[src/rtl/arm_mc_mainfsm_if.sv]
// Control bundle between the multicycle ARM main FSM and its datapath.
// master: the FSM (consumes decode fields, drives controls).
// slave : the datapath side (drives decode fields, consumes controls).
interface arm_mc_mainfsm_if #(
  parameter int INSTR_CNT_W = 32
) ();

  logic [1:0]             op;
  logic [5:0]             funct;
  logic                   mem_ready;
  logic                   irwrite;
  logic                   nextpc;
  logic                   regw;
  logic                   memw;
  logic                   branch;
  logic                   aluop;
  logic                   adrsrc;
  logic [1:0]             alusrca;
  logic [1:0]             alusrcb;
  logic [1:0]             resultsrc;
  logic [3:0]             state;
  logic [INSTR_CNT_W-1:0] retired;

  modport master (
    input  op, funct, mem_ready,
    output irwrite, nextpc, regw, memw, branch, aluop, adrsrc,
           alusrca, alusrcb, resultsrc, state, retired
  );

  modport slave (
    output op, funct, mem_ready,
    input  irwrite, nextpc, regw, memw, branch, aluop, adrsrc,
           alusrca, alusrcb, resultsrc, state, retired
  );

endinterface

[src/rtl/arm_mc_mainfsm.sv]
// Moore main-control FSM of the multicycle ARM datapath.
// Sequences fetch/decode/execute/memory/writeback and counts retired
// instructions. Optional macro ARM_MC_MEM_WAIT_EN makes FETCH, MEMREAD and
// MEMWRITE wait for mem_ready and gates irwrite/nextpc/memw with it.
module arm_mc_mainfsm #(
  parameter int INSTR_CNT_W = 32
) (
  input  logic                clk,
  input  logic                reset,
  arm_mc_mainfsm_if.master    bus
);

  typedef enum logic [3:0] {
    S_FETCH    = 4'd0,
    S_DECODE   = 4'd1,
    S_MEMADR   = 4'd2,
    S_MEMREAD  = 4'd3,
    S_MEMWB    = 4'd4,
    S_MEMWRITE = 4'd5,
    S_EXECUTER = 4'd6,
    S_EXECUTEI = 4'd7,
    S_ALUWB    = 4'd8,
    S_BRANCH   = 4'd9
  } state_e;

  state_e                 state_q, state_d;
  logic [INSTR_CNT_W-1:0] retired_q, retired_d;
  logic                   retire_s;
  logic                   mem_ok_s;

  logic                   irwrite_s, nextpc_s, regw_s, memw_s, branch_s;
  logic                   aluop_s, adrsrc_s;
  logic [1:0]             alusrca_s, alusrcb_s, resultsrc_s;

`ifdef ARM_MC_MEM_WAIT_EN
  assign mem_ok_s = bus.mem_ready;
`else
  // Without the wait feature memory is always ready; mem_ready is ignored.
  logic mem_ready_unused_s;
  assign mem_ready_unused_s = bus.mem_ready;
  assign mem_ok_s = 1'b1;
`endif

  // Next-state selection and retirement detection.
  always_comb begin
    state_d  = state_q;
    retire_s = 1'b0;
    case (state_q)
      S_FETCH: begin
        if (mem_ok_s) state_d = S_DECODE;
        else          state_d = S_FETCH;
      end
      S_DECODE: begin
        case (bus.op)
          2'b00: begin
            if (bus.funct[5]) state_d = S_EXECUTEI;
            else              state_d = S_EXECUTER;
          end
          2'b01:   state_d = S_MEMADR;
          2'b10:   state_d = S_BRANCH;
          default: state_d = S_FETCH;
        endcase
      end
      S_MEMADR: begin
        if (bus.funct[0]) state_d = S_MEMREAD;
        else              state_d = S_MEMWRITE;
      end
      S_MEMREAD: begin
        if (mem_ok_s) state_d = S_MEMWB;
        else          state_d = S_MEMREAD;
      end
      S_MEMWB: begin
        state_d  = S_FETCH;
        retire_s = 1'b1;
      end
      S_MEMWRITE: begin
        // A store only retires on the edge that completes the write.
        if (mem_ok_s) begin
          state_d  = S_FETCH;
          retire_s = 1'b1;
        end else begin
          state_d  = S_MEMWRITE;
        end
      end
      S_EXECUTER: state_d = S_ALUWB;
      S_EXECUTEI: state_d = S_ALUWB;
      S_ALUWB: begin
        state_d  = S_FETCH;
        retire_s = 1'b1;
      end
      S_BRANCH: begin
        state_d  = S_FETCH;
        retire_s = 1'b1;
      end
      default: state_d = S_FETCH;
    endcase
  end

  // Retired counter update; wraps naturally at its width.
  always_comb begin
    if (retire_s) retired_d = retired_q + INSTR_CNT_W'(1);
    else          retired_d = retired_q;
  end

  // State and retired-count registers; reset aborts any instruction in flight.
  always_ff @(posedge clk or negedge reset) begin
    if (!reset) begin
      state_q   <= S_FETCH;
      retired_q <= '0;
    end else begin
      state_q   <= state_d;
      retired_q <= retired_d;
    end
  end

  // Moore output decode; unlisted outputs stay 0, unreachable codes give all 0.
  always_comb begin
    irwrite_s   = 1'b0;
    nextpc_s    = 1'b0;
    regw_s      = 1'b0;
    memw_s      = 1'b0;
    branch_s    = 1'b0;
    aluop_s     = 1'b0;
    adrsrc_s    = 1'b0;
    alusrca_s   = 2'b00;
    alusrcb_s   = 2'b00;
    resultsrc_s = 2'b00;
    case (state_q)
      S_FETCH: begin
        irwrite_s   = mem_ok_s;
        nextpc_s    = mem_ok_s;
        alusrca_s   = 2'b01;
        alusrcb_s   = 2'b10;
        resultsrc_s = 2'b10;
      end
      S_DECODE: begin
        alusrca_s   = 2'b01;
        alusrcb_s   = 2'b10;
        resultsrc_s = 2'b10;
      end
      S_MEMADR: begin
        alusrcb_s   = 2'b01;
      end
      S_MEMREAD: begin
        adrsrc_s    = 1'b1;
      end
      S_MEMWB: begin
        resultsrc_s = 2'b01;
        regw_s      = 1'b1;
      end
      S_MEMWRITE: begin
        adrsrc_s    = 1'b1;
        memw_s      = mem_ok_s;
      end
      S_EXECUTER: begin
        aluop_s     = 1'b1;
      end
      S_EXECUTEI: begin
        alusrcb_s   = 2'b01;
        aluop_s     = 1'b1;
      end
      S_ALUWB: begin
        regw_s      = 1'b1;
      end
      S_BRANCH: begin
        alusrca_s   = 2'b10;
        alusrcb_s   = 2'b01;
        resultsrc_s = 2'b10;
        branch_s    = 1'b1;
      end
      default: begin
        irwrite_s   = 1'b0;
      end
    endcase
  end

  assign bus.irwrite   = irwrite_s;
  assign bus.nextpc    = nextpc_s;
  assign bus.regw      = regw_s;
  assign bus.memw      = memw_s;
  assign bus.branch    = branch_s;
  assign bus.aluop     = aluop_s;
  assign bus.adrsrc    = adrsrc_s;
  assign bus.alusrca   = alusrca_s;
  assign bus.alusrcb   = alusrcb_s;
  assign bus.resultsrc = resultsrc_s;
  assign bus.state     = state_q;
  assign bus.retired   = retired_q;

endmodule

[src/flat_wrapper.sv]
// flat-port wrapper written by rule: the top's interface ports become plain ports
module arm_mc_mainfsm_flat 
#(
  parameter int INSTR_CNT_W = 32
)
  (clk, reset, bus_op, bus_funct, bus_mem_ready, bus_irwrite, bus_nextpc, bus_regw, bus_memw, bus_branch, bus_aluop, bus_adrsrc, bus_alusrca, bus_alusrcb, bus_resultsrc, bus_state, bus_retired);
  arm_mc_mainfsm_if #(.INSTR_CNT_W(INSTR_CNT_W)) bus_i ();
  input  logic clk;
  input  logic reset;
  input wire logic [$bits(bus_i.op)-1:0] bus_op;
  input wire logic [$bits(bus_i.funct)-1:0] bus_funct;
  input wire logic [$bits(bus_i.mem_ready)-1:0] bus_mem_ready;
  output wire logic [$bits(bus_i.irwrite)-1:0] bus_irwrite;
  output wire logic [$bits(bus_i.nextpc)-1:0] bus_nextpc;
  output wire logic [$bits(bus_i.regw)-1:0] bus_regw;
  output wire logic [$bits(bus_i.memw)-1:0] bus_memw;
  output wire logic [$bits(bus_i.branch)-1:0] bus_branch;
  output wire logic [$bits(bus_i.aluop)-1:0] bus_aluop;
  output wire logic [$bits(bus_i.adrsrc)-1:0] bus_adrsrc;
  output wire logic [$bits(bus_i.alusrca)-1:0] bus_alusrca;
  output wire logic [$bits(bus_i.alusrcb)-1:0] bus_alusrcb;
  output wire logic [$bits(bus_i.resultsrc)-1:0] bus_resultsrc;
  output wire logic [$bits(bus_i.state)-1:0] bus_state;
  output wire logic [$bits(bus_i.retired)-1:0] bus_retired;
  assign bus_i.op = bus_op;
  assign bus_i.funct = bus_funct;
  assign bus_i.mem_ready = bus_mem_ready;
  assign bus_irwrite = bus_i.irwrite;
  assign bus_nextpc = bus_i.nextpc;
  assign bus_regw = bus_i.regw;
  assign bus_memw = bus_i.memw;
  assign bus_branch = bus_i.branch;
  assign bus_aluop = bus_i.aluop;
  assign bus_adrsrc = bus_i.adrsrc;
  assign bus_alusrca = bus_i.alusrca;
  assign bus_alusrcb = bus_i.alusrcb;
  assign bus_resultsrc = bus_i.resultsrc;
  assign bus_state = bus_i.state;
  assign bus_retired = bus_i.retired;
  arm_mc_mainfsm #(.INSTR_CNT_W(INSTR_CNT_W)) u_core (.clk(clk), .reset(reset), .bus(bus_i));
endmodule
[config.mk]
export PLATFORM = ihp-sg13g2
export DESIGN_NAME = arm_mc_mainfsm_flat
export DESIGN_NICKNAME = d
export VERILOG_FILES = /design/src/rtl/arm_mc_mainfsm_if.sv /design/src/rtl/arm_mc_mainfsm.sv /design/src/flat_wrapper.sv
export SDC_FILE = /design/constraint.sdc
export NUM_CORES = 1
export LEC_CHECK = 0
export BUFFER_PORTS_ARGS = -buffer_cell sg13g2_buf_4
export CAP_MARGIN = 10
export CORE_MARGIN = 25
export CORE_UTILIZATION = 51
export CTS_BUF_LIST = sg13g2_buf_4 sg13g2_buf_8 sg13g2_buf_16
export DETAILED_ROUTE_END_ITERATION = 8
export PLACE_DENSITY = 0.89
export SYNTH_ARGS = -nofsm -noshare
export SYNTH_HDL_FRONTEND = slang
export SYNTH_SLANG_ARGS = --single-unit
[constraint.sdc]
create_clock -name clk -period 1.3 [get_ports clk]
set_input_delay 0.065 -clock clk [delete_from_list [all_inputs] [get_ports clk]]
set_output_delay 0.065 -clock clk [all_outputs]
set_load 0.005 [all_outputs]
==> results of run 1 <==
==> how the worst max path moves through the flow <==
stage	cells past startpoint	end	slack, ns
global placement	4	u_core.bus.retired[22]$_DFFE_PN0P_	0.05
global route	6	u_core.bus.retired[7]$_DFFE_PN0P_	-0.02
floorplan	5	u_core.bus.retired[17]$_DFFE_PN0P_	0.15
finish	6	u_core.bus.retired[7]$_DFFE_PN0P_	0.07
CTS	4	u_core.bus.retired[29]$_DFFE_PN0P_	0.006
detailed placement	4	u_core.bus.retired[29]$_DFFE_PN0P_	0.02
==> area by class of cell <==
class                   count  share of cell area
inverters                   9             0.01169
repair buffers             76              0.2273
multi-input cells         115              0.3039
clock buffers               9             0.03117
flip-flops and latches     36              0.4208
clock inverters             4            0.005195
==> repair_timing <==
action,in CTS,in global routing
hold buffers,0,0
setup buffers,0,4
setup endpoints to repair,0,16
==> worst max-delay path, cell delays in order, from the launching register on <==
cell	delay [ns]
dfrbpq_1	0.22
nand3b_1	0.17
buf_1	0.13
nor3_1	0.14
buf_1	0.15
and4_1	0.18
xor2_1	0.11
==> cells in the mapped netlist <==
library cell | n | share of area
or4_1 | 3 | 0.014
and3_1 | 1 | 0.0040
nor4_2 | 2 | 0.014
buf_1 | 7 | 0.016
xnor2_1 | 22 | 0.10
a21oi_1 | 3 | 0.0087
nor2_1 | 12 | 0.028
nand3b_1 | 1 | 0.0040
nand2b_1 | 2 | 0.0058
nand4_1 | 10 | 0.035
nor2b_1 | 1 | 0.0029
nor3_1 | 12 | 0.035
nand2_1 | 10 | 0.023
and4_1 | 1 | 0.0046
inv_1 | 9 | 0.016
or2_1 | 2 | 0.0058
xor2_1 | 12 | 0.056
o21ai_1 | 2 | 0.0058
nand3_1 | 9 | 0.026
a22oi_1 | 1 | 0.0035
and2_1 | 3 | 0.0087
dfrbpq_1 | 36 | 0.56
nor4_1 | 6 | 0.021
==> report_power, final <==
group / internal (mW) / total [mW] / switching (mW)
logic: 0.475 / 0.876 / 0.400
registers: 1.68 / 1.74 / 0.0635
clock network: 0.262 / 0.516 / 0.254
==> logic make-up (layout without fill, tap and decap cells) <==
| family | after synthesis | after routing | share of synthesized area |
|---|---|---|---|
| buffers and inverters | 16 | 98 | 0.03181 |
| AND/OR/NAND/NOR | 75 | 75 | 0.2308 |
| XOR/XNOR | 34 | 34 | 0.1573 |
| AO/OA/AOI/OAI | 6 | 6 | 0.01792 |
| flip-flops | 36 | 36 | 0.5622 |
==> per-stage QoR <==
stage | worst slack, ns | setup TNS (ns) | hold slack (ns)
finish | 0.06750 | 0 | 0.02595
global route | -0.02192 | -0.06706 | 0.01467
CTS | 0.006395 | 0 | 0.02361
detailed placement | 0.01702 | 0 | 0.2611
global placement | 0.05143 | 0 | 0.2533
floorplan | 0.1485 | 0 | 0.1620
==> sequential cells by signal (all words and copies together), names as in the netlist <==
name,cells
u_core.bus.state,4
u_core.bus.retired,32
==> layer usage <==
layer	GRT usage	vias to the layer above	wire length (um)	part of all wire
Metal4	0	0	89	0.014
Metal5	0	-	0	0
Metal2	0.1234	612	3039	0.49
Metal1	-	762	-	-
Metal3	0.09097	20	3021	0.49
==> results.md, run 1 <==
* Outcome: completed
* Boundary Pins at 60
* Worst setup path category: flop to flop
* FP Rows at 20
* Slew headroom at 0.8904
* Syn Std Cell Area at 0.003137 mm2
* Design Area, Final at 0.004191 mm2
* Chip Width at 128.4 um
* Initial Utilization at 0.5336
* Multi-input logic area at 0.001274 mm2
* Crit end category: flop
* Hold path start: bus_op[1]
* Worst-path clk slew at 0.04 ns
* Final setup viols at 0
* Clock Skew at 0.004800 ns
* Slew at the pin with the worst max-slew slack at 0.2749 ns
* R2R depth at 6
* Crit path launch type: flop
* # DRC at 0
* Data required time of the worst path at 1.40 ns
* Power per cell area at 748.1 mW/mm2
* Gpl congestion at 0.5529
* DRT Pass-1 Iters at 4
* Fin. max-slew vios at 0
* # H-tree levels at 3
* Worst vdd ir at 5.688 mV
* Cells after Synth at 167
* Vias in the first global route at 1423
* Clk buf depth at 2
* Max-fanout violation count at 0
* CTS Root Cell: buf_4
* #FFs+latches synth at 36
* Placed cells at 232
* Leakage at 135.4 nW
* Synth cell types at 23
* Fillers at 273
* First DRT Iteration DRCs at 53
* Commonest non-fill, non-tap cell in the layout: buf_4
* Final WL at 6149 um
* CTS sink count at 36
* Most frequent cells in the layout: 64 x buf_4, 36 x dfrbpq_1, 22 x xnor2_1
* Die height at 128.4 um
* Post-cts resize count at 0
* Synth Area per Inst at 18.79 um2
* WL/cell at 24.69 um
* Final #Nets at 258
* Number of buffers created by CTS at 9
* Warnings from Yosys at 1
* N_taps at 0
* CTS tree: done
* Final Critical Period at 1.233 ns
* Final Cycle Share at 0.9481
* Core area at 0.005879 mm2
* Final cell count without fillers at 249
* Initial antenna violation count at 0
* Vias per Instance at 5.598
* WHS Path Cells at 3
* Post-DP HPWL at 4999 um
* Register area share after synthesis at 0.5622
* Power, Total at 3.136 mW
* Overall global routing resource usage at 0.05278
* First-pass GRT wire length at 9302 um
* R2R Setup Slk at 0.07 ns
* Worst-Skew Late Latency at 0.22 ns
* Post-DP Area at 0.004001 mm2
* CP Max Fanout at 4
* Buffers added on ports at 54
* Layout area overhead at 33.60%
* Max_cap viols at 0
* Antenna Violating Nets Remaining at 0
* Share of layout cells above drive strength 1 at 0.2691
* GRT overflow at 0
* Arr. time, crit path at 1.33 ns
* Area of the die at 0.01649 mm2
* Hold Vio Cnt, Final at 0
* Via count at 1394
* Worst setup startpoint: u_core.bus.retired[0]$_DFFE_PN0P_
* Reg-to-reg endpoint: u_core.bus.retired[7]$_DFFE_PN0P_
* Maximum clock rate at 811.4 MHz
* Largest net degree at the start of global routing at 9
* Final Util at 0.7130
* Mapped Nets at 178
* FF-to-FF Start: u_core.bus.retired[0]$_DFFE_PN0P_
* HP Class: input port to flop
* Register area at 0.001764 mm2
* Antenna diode count at 0
* Worst hold endpoint: u_core.bus.state[3]$_DFF_PN0_
Note: power is estimated with default switching activity, not from simulation.
==> run 2, diff against run 1 <==
--- a/config.mk
+++ b/config.mk
@@ -8,10 +8,10 @@
 export BUFFER_PORTS_ARGS = -buffer_cell sg13g2_buf_4
 export CAP_MARGIN = 10
 export CORE_MARGIN = 25
-export CORE_UTILIZATION = 51
+export CORE_UTILIZATION = 55
 export CTS_BUF_LIST = sg13g2_buf_4 sg13g2_buf_8 sg13g2_buf_16
 export DETAILED_ROUTE_END_ITERATION = 8
-export PLACE_DENSITY = 0.89
+export PLACE_DENSITY = 0.94
 export SYNTH_ARGS = -nofsm -noshare
 export SYNTH_HDL_FRONTEND = slang
 export SYNTH_SLANG_ARGS = --single-unit
==> constraint.sdc (replaced) <==
create_clock -name clk -period 1.5 [get_ports clk]
set_input_delay 0.075 -clock clk [delete_from_list [all_inputs] [get_ports clk]]
set_output_delay 0.075 -clock clk [all_outputs]
set_load 0.005 [all_outputs]
==> run 2 against run 1 <==
Non-clock buffer count is 9 lower. Via count is 1.8% higher. Sequential power is 11% lower. Critical path type unchanged. Largest cell class unchanged.
==> results.md, run 2 (synthesis gave the netlist of run 1 again) <==
* Initial antenna violation count at 0
* Slew headroom at 0.8618
* Antenna Violating Nets Remaining at 0
* Boundary Pins at 60
* Critical path cell sequence: xnor2_1 > or4_1 > nor4_1 > xor2_1
* Fin. max-slew vios at 0
* WL/cell at 27.92 um
* R2R depth at 4
* Vias per Instance at 5.913
* Power, Total at 2.692 mW
* Share of layout cells above drive strength 1 at 0.2708
* Crit end category: flop
* Via count at 1419
* Multi-input logic area at 0.001274 mm2
* RSZ-0062 raised after global routing: no
* # DRC at 0
* Worst vdd ir at 12.16 mV
* Layout area overhead at 31.23%
* Crit-path slowest cell: or4_1
* Buffers added on ports at 54
* WHS Path Cells at 3
* Max_cap viols at 0
* Worst-path clk slew at 0.04 ns
* Worst-Skew Late Latency at 0.22 ns
* Most frequent cells in the layout: 63 x buf_4, 36 x dfrbpq_1, 22 x xnor2_1
* Max FFs per register at 32
* Power per cell area at 654.0 mW/mm2
* Slew at the pin with the worst max-slew slack at 0.3464 ns
* Setup TNS at 0 ns
* Vias in the first global route at 1471
* Hold Vio Cnt, Final at 0
* Clock Skew at 0.006930 ns
* CTS Root Cell: buf_4
* Largest net degree at the start of global routing at 9
* DRT Pass-1 Iters at 4
* Area of the die at 0.01576 mm2
* Final #Nets at 249
* Slowest stage delay, CP at 0.34 ns
* Commonest non-fill, non-tap cell in the layout: buf_4
* Gpl congestion at 0.5679
* Overall global routing resource usage at 0.06165
* CP delay by family, top: simple AND/OR/NAND/NOR gates
* CTS tree: done
* GRT overflow at 0
* Post-cts hold buffer count at 0
* Leakage at 109.6 nW
* Post-DP HPWL at 5125 um
* R2R Setup Slk at 0.16 ns
* Die height at 125.5 um
* Fillers at 228
* Crit path launch type: flop
* Final cell count without fillers at 240
* Maximum clock rate at 748.9 MHz
* Final WL at 6700 um
* Data required time of the worst path at 1.58 ns
* HP Class: input port to flop
* N_taps at 0
* CP Max Fanout at 8
* Postcts setup bufs at 0
* Placed cells at 227
* Outcome: completed
* FP Rows at 19
* Post-cts resize count at 0
* # H-tree levels at 3
* Worst setup path category: flop to flop
* Final Critical Period at 1.335 ns
* Initial Utilization at 0.5833
* Antenna diode count at 0
* Final setup viols at 0
* First DRT Iteration DRCs at 89
* Post-Place Setup Slack at 0.2142 ns
* Register area at 0.001764 mm2
* CTS sink count at 36
* Max-fanout violation count at 0
* Critical path depth at 4
* Setup ws final at 0.1647 ns
* Number of buffers created by CTS at 9
* Core area at 0.005378 mm2
* Arr. time, crit path at 1.42 ns
* Chip Width at 125.5 um
* Clk buf depth at 2
* First-pass GRT wire length at 10600 um
* Critical path buffers and inverters at 0
* Final Cycle Share at 0.8902
-- run 2: cell type report --
class,count,share of cell area
Sequential cell,36,0.4284
Multi-Input combinational cell,115,0.3094
Timing Repair Buffer,67,0.2133
Clock buffer,9,0.03173
Inverter,9,0.01190
Clock inverter,4,0.005289
-- run 2: power by group --
part,internal [mW],switching (mW),total (mW)
combinational,0.391,0.319,0.709
clock,0.228,0.215,0.442
sequential,1.46,0.0839,1.54
-- run 2: worst min-delay path, delay by kind of cell --
| family | cells | cell delay (ns) |
|---|---|---|
| buffers and inverters | 1 | 0.06 |
| and+or+nand+nor | 2 | 0.09 |
-- run 2: routing by layer --
metal | routed length, um | vias up | track usage
Metal1 | - | 747 | -
Metal3 | 2971 | 11 | 0.09412
Metal4 | 51 | 0 | 0
Metal2 | 3676 | 661 | 0.1601
Metal5 | 0 | - | 0
-- run 2: final timing paths --
path | startpoint | end
worst max-delay path | u_core.bus.state[2]$_DFF_PN0_ | u_core.bus.retired[18]$_DFFE_PN0P_
worst min-delay path | bus_op[1] | u_core.bus.state[3]$_DFF_PN0_
worst max register to register | u_core.bus.state[2]$_DFF_PN0_ | u_core.bus.retired[18]$_DFFE_PN0P_
worst min register to register | u_core.bus.retired[7]$_DFFE_PN0P_ | u_core.bus.retired[7]$_DFFE_PN0P_
max in group asynchronous | reset | u_core.bus.retired[10]$_DFFE_PN0P_
min in group asynchronous | reset | u_core.bus.retired[2]$_DFFE_PN0P_
-- run 2: per-stage QoR --
| step | utilization | instance area (um2) | hold slack, ns |
|---|---|---|---|
| after detailed placement | 0.7372 | 3964 | 0.2677 |
| final | 0.7655 | 4117 | 0.03608 |
| after global routing | 0.7655 | 4117 | 0.03561 |
| after global placement | 0.7372 | 3964 | 0.2662 |
| after floorplan | - | 3137 | 0.1720 |
| after CTS | 0.7655 | 4117 | 0.02945 |
==> run 3, diff against run 2 <==
--- a/config.mk
+++ b/config.mk
@@ -5,13 +5,13 @@
 export SDC_FILE = /design/constraint.sdc
 export NUM_CORES = 1
 export LEC_CHECK = 0
-export BUFFER_PORTS_ARGS = -buffer_cell sg13g2_buf_4
 export CAP_MARGIN = 10
 export CORE_MARGIN = 25
-export CORE_UTILIZATION = 55
+export CORE_UTILIZATION = 59
 export CTS_BUF_LIST = sg13g2_buf_4 sg13g2_buf_8 sg13g2_buf_16
 export DETAILED_ROUTE_END_ITERATION = 8
-export PLACE_DENSITY = 0.94
+export DONT_BUFFER_PORTS = 1
+export PLACE_DENSITY = 0.86
 export SYNTH_ARGS = -nofsm -noshare
 export SYNTH_HDL_FRONTEND = slang
 export SYNTH_SLANG_ARGS = --single-unit
==> constraint.sdc (replaced) <==
create_clock -name clk -period 1.4 [get_ports clk]
set_input_delay 0.07 -clock clk [delete_from_list [all_inputs] [get_ports clk]]
set_output_delay 0.07 -clock clk [all_outputs]
set_load 0.005 [all_outputs]
==> run 3 against run 2 <==
Combinational power decreased by 35%. Setup slack got worse by 0.049 ns. Power decreased by 4.3%. Die area decreased by 4.1%. Fmax increased by 4.0%. Count of clock-buffer cells in the layout unchanged. Clock power increased by 6.8%. Core utilization decreased by 6.9 points.
==> results.md, run 3 (synthesis gave the netlist of run 1 again) <==
* Via count at 1319
* Chip Width at 122.9 um
* Largest net degree at the start of global routing at 37
* Worst vdd ir at 5.067 mV
* Slew headroom at 0.8705
* Final Critical Period at 1.284 ns
* Initial antenna violation count at 0
* Arr. time, crit path at 1.37 ns
* Metal3 WL post-DR at 2707 um
* Worst setup path category: flop to flop
* Commonest non-fill, non-tap cell in the layout: dfrbpq_1
* Routed wl Metal4 at 257 um
* Overall global routing resource usage at 0.05473
* Layout area overhead at 9.543%
* Boundary Pins at 60
* Worst-Skew Late Latency at 0.22 ns
* # H-tree levels at 3
* Max FFs per register at 32
* Crit path launch type: flop
* Outcome: completed
* CTS tree: done
* GRT overflow at 0
* Clk buf depth at 2
* Max_cap viols at 0
* Buffers added on ports at 0
* N_taps at 0
* CTS sink count at 36
* CTS Root Cell: buf_4
* Final WL at 6195 um
* Max-fanout violation count at 0
* Slew at the pin with the worst max-slew slack at 0.3248 ns
* Fin. max-slew vios at 0
* # DRC at 0
* Area of the die at 0.01511 mm2
* Final Util at 0.6968
* Final setup viols at 0
* Final Cycle Share at 0.9173
* Worst-path clk slew at 0.04 ns
* Maximum clock rate at 778.7 MHz
* Antenna diode count at 0
* Die height at 122.9 um
* First DRT Iteration DRCs at 70
* Vias per Instance at 6.764
* FP Rows at 18
* CP Max Fanout at 8
* Setup TNS at 0 ns
* HP Class: input port to flop
* Final #Nets at 204
* Initial Utilization at 0.6361
* Share of layout cells above drive strength 1 at 0.07179
* Number of buffers created by CTS at 9
* DRT Pass-1 Iters at 4
* Post-DP HPWL at 4493 um
* DRT Metal2 WL at 3230 um
* Antenna Violating Nets Remaining at 0
* WL/cell at 31.77 um
* Gpl congestion at 0.5486
* Crit end category: flop
* Core area at 0.004932 mm2
* Power per cell area at 749.9 mW/mm2
* Leakage at 111.3 nW
* First-pass GRT wire length at 9187 um
* Data required time of the worst path at 1.49 ns
* Hold Vio Cnt, Final at 0
* Most frequent cells in the layout: 36 x dfrbpq_1, 22 x xnor2_1, 16 x buf_1
* Clock Skew at 0.005290 ns
* Vias in the first global route at 1265
* RSZ-0062 raised after global routing: no
## run 3: cell count changes in the layout (fill, tap and decap cells not counted), sizes merged
cell         change
dlygate4sd3      +3
buf             -48
## run 3: repair_timing
action | 4_1_cts | 5_1_grt
endpoints found under the setup margin | 0 | 10
setup buffers | 0 | 2
gates resized for setup | 0 | 1
hold endpoints to repair | 40 | 0
hold buffers | 3 | 0
## run 3: metrics by stage
step / power [mW] / std cells / instance area, um2 / setup WS (ns) / hold slack (ns)
floorplan: 1.955 / 167 / 3137 / 0.2485 / 0.1670
global placement: 2.071 / 172 / 3173 / 0.09796 / 0.1837
detailed placement: 2.092 / 172 / 3173 / 0.04917 / 0.1832
CTS: 2.582 / 188 / 3375 / 0.01999 / 0.005167
global route: 2.701 / 195 / 3436 / 0.01026 / 0.002792
finish: 2.577 / 195 / 3436 / 0.1158 / 0.01299
## run 3: routing by layer
metal / part of all wire / vias to the layer above / global-route usage
Metal4: 0.041 / 0 / 0.001492
Metal1: - / 654 / -
Metal2: 0.52 / 626 / 0.1414
Metal5: 0 / - / 0
Metal3: 0.44 / 39 / 0.08289
## run 3: path summary, 6_finish.rpt
kind	start	slack [ns]	depth (start not counted)	endpoint
worst min-delay path	bus_op[0]	0.01	3	u_core.bus.state[3]$_DFF_PN0_
worst max-delay path	u_core.bus.retired[6]$_DFFE_PN0P_	0.12	6	u_core.bus.retired[17]$_DFFE_PN0P_
worst max register to register	u_core.bus.retired[6]$_DFFE_PN0P_	0.12	6	u_core.bus.retired[17]$_DFFE_PN0P_
min in group asynchronous	reset	0.38	1	u_core.bus.retired[4]$_DFFE_PN0P_
worst min register to register	u_core.bus.retired[30]$_DFFE_PN0P_	0.31	1	u_core.bus.retired[30]$_DFFE_PN0P_
max in group asynchronous	reset	0.47	3	u_core.bus.retired[27]$_DFFE_PN0P_
## run 3: where the power goes
group / total (mW) / internal [mW] / switching [mW]
logic: 0.464 / 0.164 / 0.300
clock network: 0.472 / 0.244 / 0.228
registers: 1.64 / 1.56 / 0.0810
## run 3: worst max-delay path, cell delays in order, from the launching register on
cell and delay (ns):
dfrbpq_1 0.24, nand4_1 0.15, buf_2 0.13, or4_1 0.19
buf_2 0.13, nor4_1 0.16, xor2_1 0.15
## run 3: cell type report
type / instances / area, um2
Inverter: 9 / 48.99
Fill cell: 224 / 1495
Sequential cell: 36 / 1764
Timing Repair Buffer: 22 / 197.8
Multi-Input combinational cell: 115 / 1274
Clock buffer: 9 / 130.6
Clock inverter: 4 / 21.77
